Note: the PDK is modified. The flow below ran on ASAP7 with modified .lib files, in which the cells' delays, pin capacitances and power were randomly rescaled. The results are therefore not those of the original ASAP7. The other PDK files (.lef, .gds, wire RC) are unchanged.

<file path="config.mk">
export PLATFORM = asap7
export DESIGN_NAME = card_hand_display
export DESIGN_NICKNAME = d
export VERILOG_FILES = /design/src/rtl/card_pkg.sv /design/src/rtl/card_seg_decode.sv /design/src/rtl/card_hand_display.sv
export SDC_FILE = /design/constraint.sdc
export NUM_CORES = 1
export LEC_CHECK = 0
export ABC_AREA = 1
export BUFFER_PORTS_ARGS = -buffer_cell BUFx2_ASAP7_75t_R
export CAP_MARGIN = 25
export CORE_MARGIN = 2
export CORE_UTILIZATION = 30
export CORNER = WC
export CTS_CLUSTER_DIAMETER = 5
export DETAILED_ROUTE_END_ITERATION = 7
export GPL_TIMING_DRIVEN = 0
export PLACE_DENSITY = 0.51
export SYNTH_ARGS = -nofsm -noshare
export SYNTH_HDL_FRONTEND = slang
export SYNTH_SLANG_ARGS = --single-unit
export WC_NLDM_LIB_FILES = /design/modified/asap7sc7p5t_AO_RVT_SS_nldm_211120.lib /design/modified/asap7sc7p5t_INVBUF_RVT_SS_nldm_220122.lib /design/modified/asap7sc7p5t_OA_RVT_SS_nldm_211120.lib /design/modified/asap7sc7p5t_SIMPLE_RVT_SS_nldm_211120.lib /design/modified/asap7sc7p5t_SEQ_RVT_SS_nldm_220123.lib
</file>
<file path="constraint.sdc">
# times in ps, capacitances in fF
create_clock -name clk -period 1199 [get_ports clk]
set_clock_uncertainty 20 [all_clocks]
set_input_delay 359.7 -clock clk [delete_from_list [all_inputs] [get_ports clk]]
set_output_delay 359.7 -clock clk [all_outputs]
set_load 3 [all_outputs]
</file>
<file path="src/rtl/card_pkg.sv">
// Shared definitions for the card hand display: card codes, segment type,
// scoring FSM states and the baccarat point-value helper.
package card_pkg;

    localparam logic [3:0] CARD_BLANK = 4'd0;
    localparam logic [3:0] CARD_ACE   = 4'd1;
    localparam logic [3:0] CARD_JACK  = 4'd11;
    localparam logic [3:0] CARD_QUEEN = 4'd12;
    localparam logic [3:0] CARD_KING  = 4'd13;

    typedef logic [6:0] seg_t;
    localparam seg_t SEG_BLANK = 7'b1111111;

    typedef enum logic [1:0] {
        S_IDLE,
        S_ACCUM,
        S_DONE
    } score_state_t;

    // Ten and the court cards count zero in baccarat, as does an empty slot.
    function automatic logic [3:0] card_points(input logic [3:0] code);
        return (code <= 4'd9) ? code : 4'd0;
    endfunction

endpackage

</file>
<file path="src/rtl/card_seg_decode.sv">
// Combinational card-code to active-low 7-segment decoder {g..a}.
module card_seg_decode
    import card_pkg::*;
(
    input  logic [3:0] i_code,
    output seg_t       o_seg
);

    always_comb begin
        o_seg = SEG_BLANK;
        unique case (i_code)
            4'd1:    o_seg = 7'b0001000;
            4'd2:    o_seg = 7'b0100100;
            4'd3:    o_seg = 7'b0110000;
            4'd4:    o_seg = 7'b0011001;
            4'd5:    o_seg = 7'b0010010;
            4'd6:    o_seg = 7'b0000010;
            4'd7:    o_seg = 7'b1111000;
            4'd8:    o_seg = 7'b0000000;
            4'd9:    o_seg = 7'b0010000;
            4'd10:   o_seg = 7'b1000000;
            4'd11:   o_seg = 7'b1100001;
            4'd12:   o_seg = 7'b0011000;
            4'd13:   o_seg = 7'b0001001;
            default: o_seg = SEG_BLANK;
        endcase
    end

endmodule

</file>
<file path="src/rtl/card_hand_display.sv">
// Card hand register with per-slot 7-segment digits, a blank-first flash on
// each newly dealt card, and a sequential baccarat score shown on an extra digit.
module card_hand_display
    import card_pkg::*;
#(
    parameter  int N_SLOTS      = 3,
    parameter  int FLASH_PERIOD = 4,
    parameter  int FLASH_PHASES = 4,
    localparam int SLOT_W       = (N_SLOTS > 1) ? $clog2(N_SLOTS) : 1
)(
    input  logic                   clk,
    input  logic                   reset,
    input  logic                   wr_valid,
    output logic                   wr_ready,
    input  logic [SLOT_W-1:0]      wr_slot,
    input  logic [3:0]             wr_value,
    input  logic                   clear,
    input  logic                   score_req,
    output logic                   score_busy,
    output logic                   score_valid,
    output logic [3:0]             score,
    output logic [7*N_SLOTS-1:0]   hex,
    output logic [6:0]             hex_score,
    output logic                   flashing
);

    localparam int PERIOD_W = (FLASH_PERIOD > 1) ? $clog2(FLASH_PERIOD) : 1;
    localparam int PHASE_W  = $clog2(FLASH_PHASES);
    localparam logic [SLOT_W:0]     N_SLOTS_W  = N_SLOTS[SLOT_W:0];
    localparam logic [SLOT_W-1:0]   LAST_IDX   = SLOT_W'(N_SLOTS - 1);
    localparam logic [PERIOD_W-1:0] PERIOD_END = PERIOD_W'(FLASH_PERIOD - 1);
    localparam logic [PHASE_W-1:0]  PHASE_END  = PHASE_W'(FLASH_PHASES - 1);

    logic [3:0]          r_slots [N_SLOTS];
    logic                r_flashActive;
    logic [SLOT_W-1:0]   r_flashSlot;
    logic [PERIOD_W-1:0] r_periodCnt;
    logic [PHASE_W-1:0]  r_phaseCnt;

    score_state_t        r_state;
    score_state_t        w_stateNext;
    logic [3:0]          r_acc;
    logic [3:0]          w_accNext;
    logic [SLOT_W-1:0]   r_idx;
    logic [SLOT_W-1:0]   w_idxNext;
    logic [3:0]          r_score;
    logic                r_scoreShown;
    logic                w_loadScore;

    logic                w_wrAccept;
    logic                w_wrInRange;
    logic [3:0]          w_wrCode;
    logic [3:0]          w_pts;
    logic [4:0]          w_sum;
    logic [3:0]          w_scoreCode;

    assign wr_ready    = !score_busy && !clear;
    assign w_wrAccept  = wr_valid && wr_ready;
    assign w_wrInRange = ({1'b0, wr_slot} < N_SLOTS_W);
    assign w_wrCode    = (wr_value > CARD_KING) ? CARD_BLANK : wr_value;
    assign flashing    = r_flashActive;
    assign score       = r_score;

    // A new accepted write simply retargets the flash, so the previous slot goes steady at once.
    always_ff @(posedge clk or posedge reset) begin
        if (reset) begin
            for (int i = 0; i < N_SLOTS; i++) r_slots[i] <= CARD_BLANK;
            r_flashActive <= 1'b0;
            r_flashSlot   <= '0;
            r_periodCnt   <= '0;
            r_phaseCnt    <= '0;
        end else if (clear) begin
            for (int i = 0; i < N_SLOTS; i++) r_slots[i] <= CARD_BLANK;
            r_flashActive <= 1'b0;
            r_flashSlot   <= '0;
            r_periodCnt   <= '0;
            r_phaseCnt    <= '0;
        end else begin
            if (r_flashActive) begin
                if (r_periodCnt == PERIOD_END) begin
                    r_periodCnt <= '0;
                    if (r_phaseCnt == PHASE_END) r_flashActive <= 1'b0;
                    else                         r_phaseCnt    <= r_phaseCnt + 1'b1;
                end else begin
                    r_periodCnt <= r_periodCnt + 1'b1;
                end
            end
            if (w_wrAccept && w_wrInRange) begin
                r_slots[wr_slot] <= w_wrCode;
                r_flashActive    <= 1'b1;
                r_flashSlot      <= wr_slot;
                r_periodCnt      <= '0;
                r_phaseCnt       <= '0;
            end
        end
    end

    assign w_pts = card_points(r_slots[r_idx]);
    assign w_sum = {1'b0, r_acc} + {1'b0, w_pts};

    always_comb begin
        w_stateNext = r_state;
        w_accNext   = r_acc;
        w_idxNext   = r_idx;
        w_loadScore = 1'b0;
        score_valid = 1'b0;
        score_busy  = 1'b0;
        unique case (r_state)
            S_IDLE: begin
                if (score_req) begin
                    w_stateNext = S_ACCUM;
                    w_accNext   = '0;
                    w_idxNext   = '0;
                end
            end
            S_ACCUM: begin
                score_busy = 1'b1;
                // Both operands are at most 9, so one conditional subtract is a full mod 10.
                w_accNext  = (w_sum >= 5'd10) ? 4'(w_sum - 5'd10) : w_sum[3:0];
                if (r_idx == LAST_IDX) w_stateNext = S_DONE;
                else                   w_idxNext   = r_idx + 1'b1;
            end
            S_DONE: begin
                score_busy  = 1'b1;
                score_valid = 1'b1;
                w_loadScore = 1'b1;
                w_stateNext = S_IDLE;
            end
            default: w_stateNext = S_IDLE;
        endcase
        if (clear) begin
            w_stateNext = S_IDLE;
            w_loadScore = 1'b0;
            score_valid = 1'b0;
        end
    end

    always_ff @(posedge clk or posedge reset) begin
        if (reset) begin
            r_state      <= S_IDLE;
            r_acc        <= '0;
            r_idx        <= '0;
            r_score      <= '0;
            r_scoreShown <= 1'b0;
        end else begin
            r_state <= w_stateNext;
            r_acc   <= w_accNext;
            r_idx   <= w_idxNext;
            if (w_loadScore) begin
                r_score      <= r_acc;
                r_scoreShown <= 1'b1;
            end
            if (clear) r_scoreShown <= 1'b0;
        end
    end

    // Code 10 renders as a plain zero, which is how a score of 0 is shown.
    assign w_scoreCode = !r_scoreShown     ? CARD_BLANK :
                         (r_score == 4'd0) ? 4'd10      : r_score;

    for (genvar g = 0; g < N_SLOTS; g++) begin : g_slot
        logic [3:0] w_code;
        assign w_code = (r_flashActive && (r_flashSlot == SLOT_W'(g)) && !r_phaseCnt[0])
                        ? CARD_BLANK : r_slots[g];
        card_seg_decode u_dec (
            .i_code (w_code),
            .o_seg  (hex[7*g +: 7])
        );
    end

    card_seg_decode u_scoreDec (
        .i_code (w_scoreCode),
        .o_seg  (hex_score)
    );

endmodule

</file>
<file path="asap7_excerpts/config.mk">
# Excerpt of asap7/config.mk
# The design's config.mk overrides what is set with ?=.
export DONT_USE_CELLS          = *x1p*_ASAP7* *xp*_ASAP7*
export DONT_USE_CELLS          += SDF* ICG*
export PLACE_DENSITY ?= 0.60
export MIN_ROUTING_LAYER       ?= M2
export MIN_CLK_ROUTING_LAYER   ?= M4
export MAX_ROUTING_LAYER       ?= M7
</file>
<file path="asap7_excerpts/tech.lef">
# Excerpt of asap7/lef/asap7_tech_1x_201209.lef
LAYER M1
  TYPE ROUTING ;
  DIRECTION VERTICAL ;
  PITCH 0.036 ;
  WIDTH 0.018 ;
END M1
LAYER M2
  TYPE ROUTING ;
  DIRECTION HORIZONTAL ;
  WIDTH 0.018 ;
  PITCH 0.045 0.036 ;
END M2
LAYER M3
  TYPE ROUTING ;
  DIRECTION VERTICAL ;
  PITCH 0.036 ;
  WIDTH 0.018 ;
END M3
LAYER M4
  TYPE ROUTING ;
  DIRECTION HORIZONTAL ;
  PITCH 0.048 ;
  WIDTH 0.024 ;
END M4
LAYER M5
  TYPE ROUTING ;
  DIRECTION VERTICAL ;
  PITCH 0.048 ;
  WIDTH 0.024 ;
END M5
LAYER M6
  TYPE ROUTING ;
  DIRECTION HORIZONTAL ;
  PITCH 0.064 ;
  WIDTH 0.032 ;
END M6
LAYER M7
  TYPE ROUTING ;
  DIRECTION VERTICAL ;
  PITCH 0.064 ;
  WIDTH 0.032 ;
  TYPE ROUTING ;
  DIRECTION VERTICAL ;
END M7
# Excerpt of asap7/lef/asap7sc7p5t_28_R_1x_220121a.lef
SITE asap7sc7p5t
  CLASS CORE ;
  SIZE 0.054 BY 0.270 ;
END asap7sc7p5t
</file>
<file path="asap7_excerpts/setRC.tcl">
# Excerpt of asap7/setRC.tcl
# kohm/um and fF/um, for estimates until the routed wires are extracted.
set_layer_rc -layer M2 -resistance 4.62311E-02 -capacitance 1.84542E-01
set_layer_rc -layer M3 -resistance 3.63251E-02 -capacitance 1.53955E-01
set_layer_rc -layer M4 -resistance 2.03083E-02 -capacitance 1.89434E-01
set_layer_rc -layer M5 -resistance 1.93005E-02 -capacitance 1.71593E-01
set_layer_rc -layer M6 -resistance 1.18619E-02 -capacitance 1.76146E-01
set_layer_rc -layer M7 -resistance 1.25311E-02 -capacitance 1.47030E-01
set_wire_rc -signal -resistance 3.23151E-02 -capacitance 1.73323E-01
set_wire_rc -clock -resistance 5.13971E-02 -capacitance 1.44549E-01
</file>
<file path="asap7_excerpts/modified/cells.lib">
/* modified .lib: these are not the original PDK's values */
/* Excerpt of the modified library that the flow read. It holds, for a selection of cell families,
   the type with the most total area after synthesis of the first run. It also covers part of the
   worst setup path after layout of the first run. Delay tables are given for some arcs of that
   path, cut to the rows and columns near its slews and loads. Where several tables fit an arc's
   edges, the slowest sets its delay; tables that set no delay on this path are left out. The other
   tables are samples, cut to their first index points. All files have the units and conditions of
   the first. Other cells, attributes and tables are omitted. */
/* /design/modified/asap7sc7p5t_AO_RVT_SS_nldm_211120.lib (modified) */
library (asap7sc7p5t_AO_RVT_SS_nldm_211120) {
  delay_model : table_lookup;
  capacitive_load_unit (1,ff);
  leakage_power_unit : "1pW";
  time_unit : "1ps";
  voltage_unit : "1V";
  input_threshold_pct_fall : 50;
  input_threshold_pct_rise : 50;
  nom_voltage : 0.63;
  output_threshold_pct_fall : 50;
  output_threshold_pct_rise : 50;
  slew_lower_threshold_pct_fall : 10;
  slew_lower_threshold_pct_rise : 10;
  slew_upper_threshold_pct_fall : 90;
  slew_upper_threshold_pct_rise : 90;
  lu_table_template (delay_template_7x7_x1) {
    variable_1 : input_net_transition;
    variable_2 : total_output_net_capacitance;
  }
  power_lut_template (power_template_7x7_x1) {
    variable_1 : input_transition_time;
    variable_2 : total_output_net_capacitance;
  }
  cell (AO21x1_ASAP7_75t_R) {
    area : 0.08748;
    leakage_power () {
      value : 2138.06;
    }
    pin (Y) {
      direction : output;
      function : "(A1 * A2) + (B)";
      timing () {
        related_pin : "B";
        timing_sense : positive_unate;
        timing_type : combinational;
        when : "(!A1 * A2)";
        cell_fall (delay_template_7x7_x1) {
          index_1 ("20, 40");
          index_2 ("0.72, 1.44");
          values ( \
            "36.6457, 41.5105", \
            "41.5878, 46.455" \
          );
        }
      }
      internal_power () {
        related_pin : "B";
        when : "(!A1 * !A2)";
        rise_power (power_template_7x7_x1) {
          index_1 ("5, 10");
          index_2 ("0.72, 1.44");
          values ( \
            "0.0470634, 0.0486073", \
            "0.0457001, 0.0473038" \
          );
        }
      }
    }
    pin (A1) {
      direction : input;
      capacitance : 0.617407;
    }
    pin (A2) {
      direction : input;
      capacitance : 0.633902;
    }
    pin (B) {
      direction : input;
      capacitance : 0.634969;
    }
  }
}
/* /design/modified/asap7sc7p5t_INVBUF_RVT_SS_nldm_220122.lib (modified) */
library (asap7sc7p5t_INVBUF_RVT_SS_nldm_211120) {
  lu_table_template (delay_template_7x7_x1) {
    variable_1 : input_net_transition;
    variable_2 : total_output_net_capacitance;
  }
  power_lut_template (power_template_7x7_x1) {
    variable_1 : input_transition_time;
    variable_2 : total_output_net_capacitance;
  }
  cell (BUFx12f_ASAP7_75t_R) {
    area : 0.26244;
    leakage_power () {
      value : 13239;
    }
    pin (Y) {
      direction : output;
      function : "A";
    }
    pin (A) {
      direction : input;
      capacitance : 2.15403;
    }
  }
  cell (BUFx2_ASAP7_75t_R) {
    area : 0.0729;
    pin (Y) {
      direction : output;
      function : "A";
      timing () {
        related_pin : "A";
        timing_sense : positive_unate;
        timing_type : combinational;
        cell_fall (delay_template_7x7_x1) {
          index_1 ("10, 20, 40");
          index_2 ("1.44, 2.88, 5.76, 11.52");
          values ( \
            "42.2528, 48.9231, 60.3147, 81.1607", \
            "47.4601, 54.1541, 65.5304, 86.4132", \
            "57.5844, 64.2895, 75.6206, 96.2869" \
          );
        }
      }
    }
    pin (A) {
      direction : input;
      capacitance : 0.501435;
    }
  }
  cell (BUFx6f_ASAP7_75t_R) {
    area : 0.1458;
    pin (Y) {
      direction : output;
      function : "A";
      timing () {
        related_pin : "A";
        timing_sense : positive_unate;
        timing_type : combinational;
        cell_fall (delay_template_7x7_x1) {
          index_1 ("20, 40, 80");
          index_2 ("2.88, 5.76");
          values ( \
            "41.4838, 46.3572", \
            "51.3919, 56.2985", \
            "65.9818, 71.2574" \
          );
        }
      }
    }
    pin (A) {
      direction : input;
      capacitance : 1.10805;
    }
  }
  cell (INVx1_ASAP7_75t_R) {
    area : 0.04374;
    leakage_power () {
      value : 1315.31;
    }
    pin (Y) {
      direction : output;
      function : "!A";
      timing () {
        related_pin : "A";
        timing_sense : negative_unate;
        timing_type : combinational;
        cell_rise (delay_template_7x7_x1) {
          index_1 ("5, 10");
          index_2 ("0.72, 1.44");
          values ( \
            "10.3335, 15.2082", \
            "12.1737, 17.0821" \
          );
        }
      }
      internal_power () {
        related_pin : "A";
        rise_power (power_template_7x7_x1) {
          index_1 ("5, 10, 20");
          index_2 ("0.72, 1.44");
          values ( \
            "0.0824554, 0.0837283", \
            "0.0800983, 0.0819127", \
            "0.0773975, 0.0786519" \
          );
        }
      }
    }
    pin (A) {
      direction : input;
      capacitance : 0.758183;
    }
  }
}
/* /design/modified/asap7sc7p5t_OA_RVT_SS_nldm_211120.lib (modified) */
library (asap7sc7p5t_OA_RVT_SS_nldm_211120) {
  lu_table_template (delay_template_7x7_x1) {
    variable_1 : input_net_transition;
    variable_2 : total_output_net_capacitance;
  }
  cell (OAI21x1_ASAP7_75t_R) {
    area : 0.11664;
    leakage_power () {
      value : 2634.71;
    }
    pin (Y) {
      direction : output;
      function : "(!A1 * !A2) + (!B)";
      timing () {
        related_pin : "A1";
        timing_sense : negative_unate;
        timing_type : combinational;
        cell_rise (delay_template_7x7_x1) {
          index_1 ("5, 10");
          index_2 ("0.72, 1.44, 2.88");
          values ( \
            "16.7744, 21.965, 32.1868", \
            "18.3404, 23.5064, 33.8016" \
          );
        }
      }
    }
    pin (A1) {
      direction : input;
      capacitance : 1.08993;
    }
    pin (A2) {
      direction : input;
      capacitance : 0.926829;
    }
    pin (B) {
      direction : input;
      capacitance : 1.23761;
    }
  }
}
/* /design/modified/asap7sc7p5t_SIMPLE_RVT_SS_nldm_211120.lib (modified) */
library (asap7sc7p5t_SIMPLE_RVT_SS_nldm_211120) {
  lu_table_template (delay_template_7x7_x1) {
    variable_1 : input_net_transition;
    variable_2 : total_output_net_capacitance;
  }
  cell (AND3x1_ASAP7_75t_R) {
    area : 0.08748;
    leakage_power () {
      value : 1975.22;
    }
    pin (Y) {
      direction : output;
      function : "(A * B * C)";
      timing () {
        related_pin : "A";
        timing_sense : positive_unate;
        timing_type : combinational;
        cell_fall (delay_template_7x7_x1) {
          index_1 ("20, 40, 80");
          index_2 ("0.72, 1.44, 2.88, 5.76");
          values ( \
            "35.2912, 40.8001, 50.8569, 70.2668", \
            "43.507, 49.193, 59.2406, 78.6272", \
            "53.8414, 59.8473, 70.3197, 89.9862" \
          );
        }
      }
    }
    pin (A) {
      direction : input;
      capacitance : 0.779109;
    }
    pin (B) {
      direction : input;
      capacitance : 0.725809;
    }
    pin (C) {
      direction : input;
      capacitance : 0.724687;
    }
  }
  cell (FAx1_ASAP7_75t_R) {
    area : 0.20412;
    leakage_power () {
      value : 3333.92;
    }
    pin (CON) {
      direction : output;
      function : "(!A * !B) + (!A * !CI) + (!B * !CI)";
      timing () {
        related_pin : "A";
        timing_sense : negative_unate;
        timing_type : combinational;
        cell_rise (delay_template_7x7_x1) {
          index_1 ("5, 10, 20");
          index_2 ("0.72, 1.44");
          values ( \
            "31.346, 41.3739", \
            "33.1771, 43.2356", \
            "36.4113, 46.5057" \
          );
        }
      }
    }
    pin (SN) {
      direction : output;
      function : "(A * B * !CI) + (A * !B * CI) + (!A * B * CI) + (!A * !B * !CI)";
    }
    pin (A) {
      direction : input;
      capacitance : 2.21947;
    }
    pin (B) {
      direction : input;
      capacitance : 2.4285;
    }
    pin (CI) {
      direction : input;
      capacitance : 1.84285;
    }
  }
  cell (NAND2x1_ASAP7_75t_R) {
    area : 0.08748;
    leakage_power () {
      value : 2009.2;
    }
    pin (Y) {
      direction : output;
      function : "(!A) + (!B)";
      timing () {
        related_pin : "A";
        timing_sense : negative_unate;
        timing_type : combinational;
        cell_rise (delay_template_7x7_x1) {
          index_1 ("5, 10");
          index_2 ("0.72, 1.44");
          values ( \
            "21.5876, 28.4327", \
            "23.9588, 30.8627" \
          );
        }
      }
    }
    pin (A) {
      direction : input;
      capacitance : 1.28561;
    }
    pin (B) {
      direction : input;
      capacitance : 1.28498;
    }
  }
  cell (NOR2x1_ASAP7_75t_R) {
    area : 0.08748;
    leakage_power () {
      value : 1825.92;
    }
    pin (Y) {
      direction : output;
      function : "(!A * !B)";
      timing () {
        related_pin : "B";
        timing_sense : negative_unate;
        timing_type : combinational;
        cell_fall (delay_template_7x7_x1) {
          index_1 ("40, 80");
          index_2 ("1.44, 2.88");
          values ( \
            "33.8002, 44.4479", \
            "46.1391, 60.751" \
          );
        }
      }
    }
    pin (A) {
      direction : input;
      capacitance : 1.31629;
    }
    pin (B) {
      direction : input;
      capacitance : 1.33792;
    }
  }
  cell (NOR2x2_ASAP7_75t_R) {
    area : 0.1458;
    pin (Y) {
      direction : output;
      function : "(!A * !B)";
      timing () {
        related_pin : "A";
        timing_sense : negative_unate;
        timing_type : combinational;
        cell_rise (delay_template_7x7_x1) {
          index_1 ("10, 20, 40, 80");
          index_2 ("1.44, 2.88, 5.76");
          values ( \
            "20.1978, 26.3619, 38.4937", \
            "23.831, 30.0348, 42.2125", \
            "28.7283, 36.0568, 48.9952", \
            "34.6596, 43.9797, 59.6852" \
          );
        }
      }
    }
    pin (A) {
      direction : input;
      capacitance : 2.53418;
    }
    pin (B) {
      direction : input;
      capacitance : 2.69811;
    }
  }
  cell (OR3x1_ASAP7_75t_R) {
    area : 0.08748;
    leakage_power () {
      value : 2247.25;
    }
    pin (Y) {
      direction : output;
      function : "(A) + (B) + (C)";
      timing () {
        related_pin : "A";
        timing_sense : positive_unate;
        timing_type : combinational;
        cell_rise (delay_template_7x7_x1) {
          index_1 ("5, 10, 20");
          index_2 ("0.72, 1.44, 2.88");
          values ( \
            "33.6889, 42.2235, 58.5776", \
            "36.743, 45.3196, 61.7507", \
            "42.8337, 51.3648, 67.6091" \
          );
        }
      }
    }
    pin (A) {
      direction : input;
      capacitance : 0.631556;
    }
    pin (B) {
      direction : input;
      capacitance : 0.587538;
    }
    pin (C) {
      direction : input;
      capacitance : 0.588138;
    }
  }
  cell (TIEHIx1_ASAP7_75t_R) {
    area : 0.04374;
    leakage_power () {
      value : 2.2909;
    }
    pin (H) {
      direction : output;
      function : "1";
    }
  }
  cell (XOR2x2_ASAP7_75t_R) {
    area : 0.16038;
    leakage_power () {
      value : 4838.55;
    }
    pin (Y) {
      direction : output;
      function : "(A * !B) + (!A * B)";
      timing () {
        related_pin : "A";
        timing_sense : positive_unate;
        timing_type : combinational;
        when : "!B";
        cell_rise (delay_template_7x7_x1) {
          index_1 ("5, 10, 20");
          index_2 ("1.44, 2.88");
          values ( \
            "48.2709, 57.1931", \
            "50.3994, 59.3024", \
            "54.066, 62.9687" \
          );
        }
      }
    }
    pin (A) {
      direction : input;
      capacitance : 1.11838;
    }
    pin (B) {
      direction : input;
      capacitance : 1.18953;
    }
  }
}
/* /design/modified/asap7sc7p5t_SEQ_RVT_SS_nldm_220123.lib (modified) */
library (asap7sc7p5t_SEQ_RVT_SS_nldm_220123) {
  lu_table_template (delay_template_7x7) {
    variable_1 : input_net_transition;
    variable_2 : total_output_net_capacitance;
  }
  power_lut_template (passive_power_template_7x1) {
    variable_1 : input_transition_time;
  }
  cell (DFFASRHQNx1_ASAP7_75t_R) {
    area : 0.37908;
    leakage_power () {
      value : 7568.3;
    }
    pin (QN) {
      direction : output;
      function : "IQN";
      timing () {
        related_pin : "CLK";
        timing_sense : non_unate;
        timing_type : rising_edge;
        cell_fall (delay_template_7x7) {
          index_1 ("40, 80");
          index_2 ("0.72, 1.44");
          values ( \
            "170.723, 187.927", \
            "190.992, 208.262" \
          );
        }
      }
    }
    pin (CLK) {
      direction : input;
      capacitance : 0.564177;
      internal_power () {
        when : "(!D * !RESETN * !SETN * !QN)";
        rise_power (passive_power_template_7x1) {
          index_1 ("5, 10, 20");
          values ( \
            "0.169814, 0.168557, 0.166565" \
          );
        }
      }
    }
    pin (D) {
      direction : input;
      capacitance : 0.686154;
    }
    pin (RESETN) {
      direction : input;
      capacitance : 0.915233;
    }
    pin (SETN) {
      direction : input;
      capacitance : 1.33433;
    }
    ff (IQN,IQNN) {
      clear : "!SETN";
      clocked_on : "CLK";
      next_state : "!D";
      preset : "!RESETN";
    }
  }
}
</file>
(results with the modified .lib)
# Cells and area after synthesis of the first run, for the excerpt's cell types
[synth_cell_usage]
columns = ["cell_type", "count", "total_area_um2"]
rows = [
  ["DFFASRHQNx1", 32, 12.131],
  ["AO21x1", 50, 4.374],
  ["INVx1", 69, 3.018],
  ["NOR2x1", 31, 2.712],
  ["AND3x1", 28, 2.449],
  ["OAI21x1", 19, 2.216],
  ["NAND2x1", 16, 1.400],
  ["NOR2x2", 5, 0.729],
  ["XOR2x2", 4, 0.642],
  ["BUFx12f", 2, 0.525],
  ["FAx1", 2, 0.408],
  ["OR3x1", 4, 0.350],
  ["BUFx2", 4, 0.292],
  ["BUFx6f", 1, 0.146],
  ["TIEHIx1", 1, 0.044],
  ["other types (21)", 86, 9.710],
  ["all cells", 354, 41.145],
]

# Cell delays on the worst setup path of the routed design of the first run
# Extracted parasitics: loads include the wires, and delays are computed at the effective capacitance, not at the whole load.
[layout_launch]
path_kind = "reg2out"
launch_clock_arrival_ps = 121.8
[layout_arcs]
columns = ["cell_type", "arc", "edges", "input_wire_delay_ps", "in_slew_ps", "fanout", "load_fF", "arc_delay_ps"]
rows = [
  ["DFFASRHQNx1", "CLK to QN", "rise to fall", 0.0, 52.7, 1, 1.14, 187.2],
  ["BUFx6f", "A to Y", "fall to fall", 0.1, 74.0, 2, 3.26, 64.4],
  ["NOR2x2", "A to Y", "fall to rise", 0.2, 22.3, 5, 5.10, 40.1],
  ["AND3x1", "A to Y", "rise to rise", 0.3, 63.9, 1, 1.97, 79.1],
  ["BUFx6f", "A to Y", "rise to rise", 0.4, 53.4, 7, 10.10, 64.1],
  ["NOR2x1", "B to Y", "rise to fall", 0.6, 45.7, 3, 2.45, 43.4],
  ["AND3x1", "A to Y", "fall to fall", 0.1, 78.7, 2, 1.75, 61.7],
  ["AO21x1", "B to Y", "fall to fall", 0.2, 33.9, 2, 1.36, 44.3],
  ["AO21x1", "B to Y", "fall to fall", 0.1, 22.8, 1, 0.53, 36.1],
  ["BUFx2", "A to Y", "fall to fall", 0.0, 14.2, 1, 3.33, 52.7],
]
[layout_path_end]
arrival_time_ps = 797.2
t_required_ps = 819.3
path_slack_ps = 22.1

(results with the modified .lib)
==> flow_metrics.tcl, run 1 <==
set metrics [dict create \
    outcome "complete, no violations" \
    highest_layer "M5" \
    area_growth_pct 26.3 \
    setup_viol 0 \
    finalPower_uw 93.8 \
    drc 0 \
    first_pass_iters 2 \
    place.port_buffers 46 \
    m3WireLength_microns 464 \
    start_kind "register" \
    gp_routability_congestion 0.559 \
    die-width_microns 15.7 \
    stdcell_count 546 \
    netlist_area_sq_um 41.1 \
    ys_ff_latch 32 \
    finalHoldViolCount 0 \
    max_slew_margin 0.201 \
    leakage_uw 0.914 \
    synthCells 354 \
    diodes 0 \
    grt_overflow 0 \
    period_share 0.982 \
    cts_max_level 2 \
    clk_path_buf_depth 2 \
    rrSetupSlack_ps 115 \
    synth.distinct_cells 36 \
    viasPerCell 6.25 \
    clock_sinks 32 \
    wl_m2_microns 358 \
    rsz0062_at_grt "true" \
    dp.cells 517 \
    grt_pass1_wl_mm 1.51 \
    drt.antenna.violating_nets 0 \
    num_vias 3411 \
    synth_top_area_frac 0.295 \
    crit_arrival_ps 797 \
    pre_cts_ws_ps 102 \
    synthTopCellsByCount "INVx1, AO21x1, DFFASRHQNx1, NOR2x1, AND3x1" \
    cts_tree "built" \
    finalCriticalPeriod_ps 1177 \
    fmax_mhz 850 \
    grt_max_degree 14 \
    tightestPinTransition_ps 256 \
    wl_microns 920 \
    required_ps 819 \
    drv_slew 0 \
    critPathKind "reg2out" \
    dieArea_sq_um 247 \
    ys_top_cells_by_area "DFFASRHQNx1, AO21x1, INVx1" \
    synth_ff_type "DFFASRHQNx1" \
    nets 474 \
    cts-root-buf "BUFx4" \
    m4WireLength_microns 74 \
    yosysTopAreaCell "DFFASRHQNx1" \
    groute.usage.overall 0.0458 \
    ys_async_sr_fraction 1.00 \
    path_clk_slew_ps 53 \
    critPathCaptureType "output pin" \
    start_util 0.313 \
    numCtsBuffers 5 \
    pin_count 47 \
    synth_area_per_cell_sq_um 0.116 \
    path_max_fanout 7 \
    post_dp_cell_area_sq_um 48.7 \
    final_area_sq_um 52.0 \
    core.rowCount 42 \
    grt_pass1_vias 3135 \
    dieHeight_microns 15.7 \
    post_drt_wl_per_cell_microns 1.68 \
    hold_class "reg2reg" \
    yosysWarnings 1 \
    hpwl_microns 761 \
    seq_area_frac_synth 0.295 \
    peakVddDrop_v 0.000539 \
    post-synth-top-count-cell "INVx1" \
    insertion_delay_ps 121 \
    fin_setup_tns_ps 0 \
    p_per_area_mw_per_mm2 1800 \
    drtIter0Drc 110 \
    drive_gt1_frac 0.320 \
    core-area_sq_um 132 \
    max_cap_viol_count 0 \
    fin_ws_ps 22.1 \
]
layout make-up:
class / count / area, sq um
fill: 704 / 79.7
multi-input combinational: 234 / 24.5
clock inverter: 1 / 0.0583
buffer: 11 / 1.43
tap: 84 / 2.45
inverter: 76 / 3.63
clock buffer: 7 / 1.06
tie: 32 / 1.40
sequential: 32 / 12.1
timing repair buffer: 69 / 5.35
cells in the final DEF (no fill, tap or decap), types with 6 or more instances in the layout:
| cell | n |
|---|---|
| NAND2x1 | 16 |
| AO21x1 | 49 |
| NOR2x2 | 10 |
| NOR2x1 | 26 |
| TIEHIx1 | 32 |
| INVx2 | 9 |
| OAI21x1 | 19 |
| DFFASRHQNx1 | 32 |
| BUFx2 | 63 |
| AND2x2 | 20 |
| AND3x1 | 27 |
| AO32x1 | 19 |
| OA21x2 | 6 |
| AOI21x1 | 6 |
| BUFx3 | 10 |
| INVx1 | 65 |
critical path: stages, from the launching register on:
cell	delay, ps
DFFASRHQNx1	187
BUFx6f	64
NOR2x2	40
AND3x1	79
BUFx6f	64
NOR2x1	43
AND3x1	62
AO21x1	44
AO21x1	36
BUFx2	53
where the power goes:
part / internal (uW) / leakage (uW) / switching (uW)
logic: 14.9 / 0.776 / 39.0
registers: 15.9 / 0.113 / 3.29
clock network: 9.44 / 0.0250 / 10.4
total: 40.1 / 0.914 / 52.7
repair_timing:
item | 4_1_cts | 5_1_grt
pin swaps | 5 | 6
resized for setup | 6 | 13
setup buffers | 9 | 12
endpoints found under the setup margin | 7 | 10
hold buffers | 0 | 0
endpoints found under the hold margin | 0 | 0
cells by family after synthesis:
logic type,after synthesis,synth area share
AO/OA/AOI/OAI,116,0.304
XOR/XNOR,4,0.0156
adder cells (fa/ha/maj),2,0.00992
buffers and inverters,87,0.119
flip-flops,32,0.295
other,1,0.00106
AND/OR/NAND/NOR,112,0.256
registers in the layout (all words and copies together) (netlist names):
register	flops
r_acc	4
r_periodCnt	2
r_state	2
r_slots	12
r_phaseCnt	2
score	4
r_flashSlot	2
r_idx	2
flashing	1
r_scoreShown	1
routing by layer:
metal | vias up | global-route usage
M7 | - | 0
M6 | 0 | 0
M5 | 0 | 0.00925
M4 | 28 | 0.0173
M3 | 147 | 0.0943
M2 | 1873 | 0.100
M1 | 1363 | -
metrics by stage:
step            util  hold slack [ps]
3_5_place_dp   0.370              154
4_1_cts        0.385              152
6_report       0.395              151
5_1_grt        0.395              159
2_1_floorplan      -              146
3_3_place_gp   0.367              152
path summary, 6_finish.rpt:
check	start	to	cells after the start
worst max-delay path	flashing	hex[5]	9
worst min-delay path	r_phaseCnt[1]	r_phaseCnt[1]	1
worst max register to register	r_slots[6]	r_acc[2]	13
worst min register to register	r_phaseCnt[1]	r_phaseCnt[1]	1
max in group asynchronous	reset	r_periodCnt[1]	4
min in group asynchronous	reset	r_acc[1]	2
Note: power is estimated with default switching activity, not from simulation.
==> run 2: changes to the inputs <==
Settings changed: SYNTH_HIERARCHICAL set to 1, SYNTH_MINIMUM_KEEP_SIZE set to 0.
(results with the modified .lib)
==> run 2 against run 1 <==
Compared with the run above:
- critical path depth rose by 1
- synthesized cell count rose by 3.1%
- maximum frequency fell by 0.13%
- worst hold slack barely moved
- via count fell by 4.0%
- design area rose by 9.7%
- largest power group unchanged
- highest routed layer unchanged
==> flow_metrics.tcl, run 2 <==
set metrics [dict create \
    cpMaxStageDelayCell "DFFASRHQNx1" \
    clk_path_buf_depth 2 \
    gp_routability_congestion 0.572 \
    num_vias 3275 \
    groute.usage.overall 0.0400 \
    post-synth-top-count-cell "INVx1" \
    crit_buf_inv 4 \
    peakVddDrop_v 0.000461 \
    layout.cells.most_common_list "INVx1, BUFx2, NOR2x1, DFFASRHQNx1, TIEHIx1" \
    synthCells 365 \
    viasPerCell 5.89 \
    synth_top_area_frac 0.262 \
    cts_max_level 2 \
    seq_area_frac_synth 0.262 \
    dieArea_sq_um 270 \
    rrSetupSlack_ps 217 \
    stdcell_count 556 \
    drt.antenna.violating_nets 0 \
    path_depth 10 \
    finalHoldViolCount 0 \
    largest_register_ffs 12 \
    hold_class "reg2reg" \
    netlist_area_sq_um 46.3 \
    insertion_delay_ps 123 \
    hold_buffers 0 \
    crit_path_end "hex[1]" \
    rsz0062_at_grt "true" \
    fillers 776 \
    period_share 0.983 \
    required_ps 819 \
    grt_overflow 0 \
    ys_ff_latch 32 \
    final_common_cell "INVx1" \
    yosysWarnings 36 \
    wl_microns 877 \
    synth.distinct_cells 39 \
    post_dp_cell_area_sq_um 54.0 \
    drtIter0Drc 136 \
    ys_async_sr_fraction 1.00 \
    wl_m2_microns 362 \
    max_cap_viol_count 0 \
    first_pass_iters 4 \
    grt_pass1_wl_mm 1.43 \
    timing.rr.start "r_slots[6]" \
    yosysTopAreaCell "DFFASRHQNx1" \
    max_slew_margin 0.441 \
    area_growth_pct 23.1 \
    die-width_microns 16.4 \
    leakage_uw 1.14 \
    setup_viol 0 \
    m3WireLength_microns 429 \
    path_clk_slew_ps 52 \
    post-route-util 0.380 \
    start_util 0.308 \
    synth_ff_type "DFFASRHQNx1" \
    drc 0 \
    start_kind "register" \
    dieHeight_microns 16.4 \
    finalPower_uw 89.9 \
    crit_arrival_ps 799 \
    nets 478 \
    grt_pass1_vias 3044 \
    path_max_fanout 6 \
    synthTopCellsByCount "INVx1, NOR2x1, DFFASRHQNx1, AO21x1, OAI21x1" \
    drive_gt1_frac 0.356 \
    regMostFlops "r_slots" \
    cts_tree "built" \
    core.rowCount 45 \
    critPathCaptureType "output pin" \
    final_area_sq_um 57.0 \
    post_drt_wl_per_cell_microns 1.58 \
    clock_sinks 32 \
    path_cells "INVx1, NOR2x2, AND3x4, NOR2x1, BUFx12, INVx5, NAND2x2, AND2x2, OAI21x1, BUFx3" \
    critPathKind "reg2out" \
    ys_top_cells_by_area "DFFASRHQNx1, OAI21x1, NOR2x1" \
    grt_max_degree 14 \
    pin_count 47 \
    core-area_sq_um 150 \
    outcome "complete, no violations" \
    finalCriticalPeriod_ps 1178 \
    place.port_buffers 46 \
    m4WireLength_microns 47 \
    cp-startpoint "r_phaseCnt[0]" \
    dp.cells 534 \
    hpwl_microns 728 \
    diodes 0 \
    fmax_mhz 849 \
    drv_slew 0 \
    r2r-end "r_acc[2]" \
    r2r_cells 11 \
    critPathMaxStageDelay_ps 195 \
    numCtsBuffers 5 \
    crit_family "simple AND/OR/NAND/NOR gates" \
    synth_area_per_cell_sq_um 0.127 \
    cts-root-buf "BUFx4" \
    p_per_area_mw_per_mm2 1580 \
    tightestPinTransition_ps 179 \
]
==> run 2: changes by cell type after synthesis, moves of 9 or more <==
| cell | delta |
|---|---|
| AO21x1 | -20 |
| AND2x2 | -15 |
| INVx1 | -11 |
| NAND2x2 | +11 |
| AOI21x1 | +10 |
| BUFx12f | +9 |
| OAI21x1 | +9 |
==> run 2: how the worst min path moves through the flow <==
| stage | to | from | cells after the start | slack (ps) |
|---|---|---|---|---|
| 2_1_floorplan | r_phaseCnt[1] | r_phaseCnt[1] | 1 | 146 |
| 3_3_place_gp | r_phaseCnt[1] | r_phaseCnt[1] | 1 | 152 |
| 3_5_place_dp | r_phaseCnt[1] | r_phaseCnt[1] | 1 | 154 |
| 4_1_cts | r_phaseCnt[1] | r_phaseCnt[1] | 1 | 152 |
| 5_1_grt | r_phaseCnt[1] | r_phaseCnt[1] | 1 | 159 |
| 6_report | r_phaseCnt[1] | r_phaseCnt[1] | 1 | 151 |
==> run 2: kinds of logic after synthesis <==
kind of cell / after synthesis / synth area share
AND/OR/NAND/NOR: 116 / 0.263
adder cells (fa/ha/maj): 5 / 0.0173
buffers and inverters: 96 / 0.176
AO/OA/AOI/OAI: 111 / 0.266
XOR/XNOR: 4 / 0.0148
other: 1 / 0.000944
flip-flops: 32 / 0.262
==> run 2: final cells by class <==
class,instances,area (sq um),area share
sequential,32,12.1,0.213
clock buffer,7,0.831,0.0146
tie,32,1.40,0.0245
inverter,74,3.98,0.0698
tap,90,2.62,0.0460
clock inverter,1,0.0875,0.00153
buffer,22,4.26,0.0747
timing repair buffer,62,5.07,0.0890
multi-input combinational,236,26.6,0.467
==> run 2: where the power goes <==
group	total, uW	switching [uW]	internal [uW]
Combinational	53.5	37.7	14.8
Clock	17.3	10.2	7.03
Sequential	19.2	3.31	15.8
==> run 2: metal layers <==
layer | up-vias | GRT usage | share of wire
M7 | - | 0 | 0
M5 | 0 | 0.0131 | 0.043
M6 | 0 | 0 | 0
M1 | 1346 | - | -
M4 | 34 | 0.0111 | 0.054
M3 | 107 | 0.0781 | 0.49
M2 | 1788 | 0.0920 | 0.41
==> run 2: stage by stage <==
step           worst slack [ps]  hold WS, ps  TNS, ps
3_5_place_dp               87.1          154        0
5_1_grt                   -17.4          159    -87.2
2_1_floorplan               171          146        0
4_1_cts                    4.74          152        0
6_report                   20.5          151        0
3_3_place_gp               88.4          152        0
==> run 2: what timing repair did <==
item | in CTS | in global routing
endpoints found under the setup margin | 21 | 12
cloned | 0 | 1
setup buffers | 2 | 11
pin swaps | 0 | 13
gates resized for setup | 8 | 28
endpoints found under the hold margin | 0 | 0
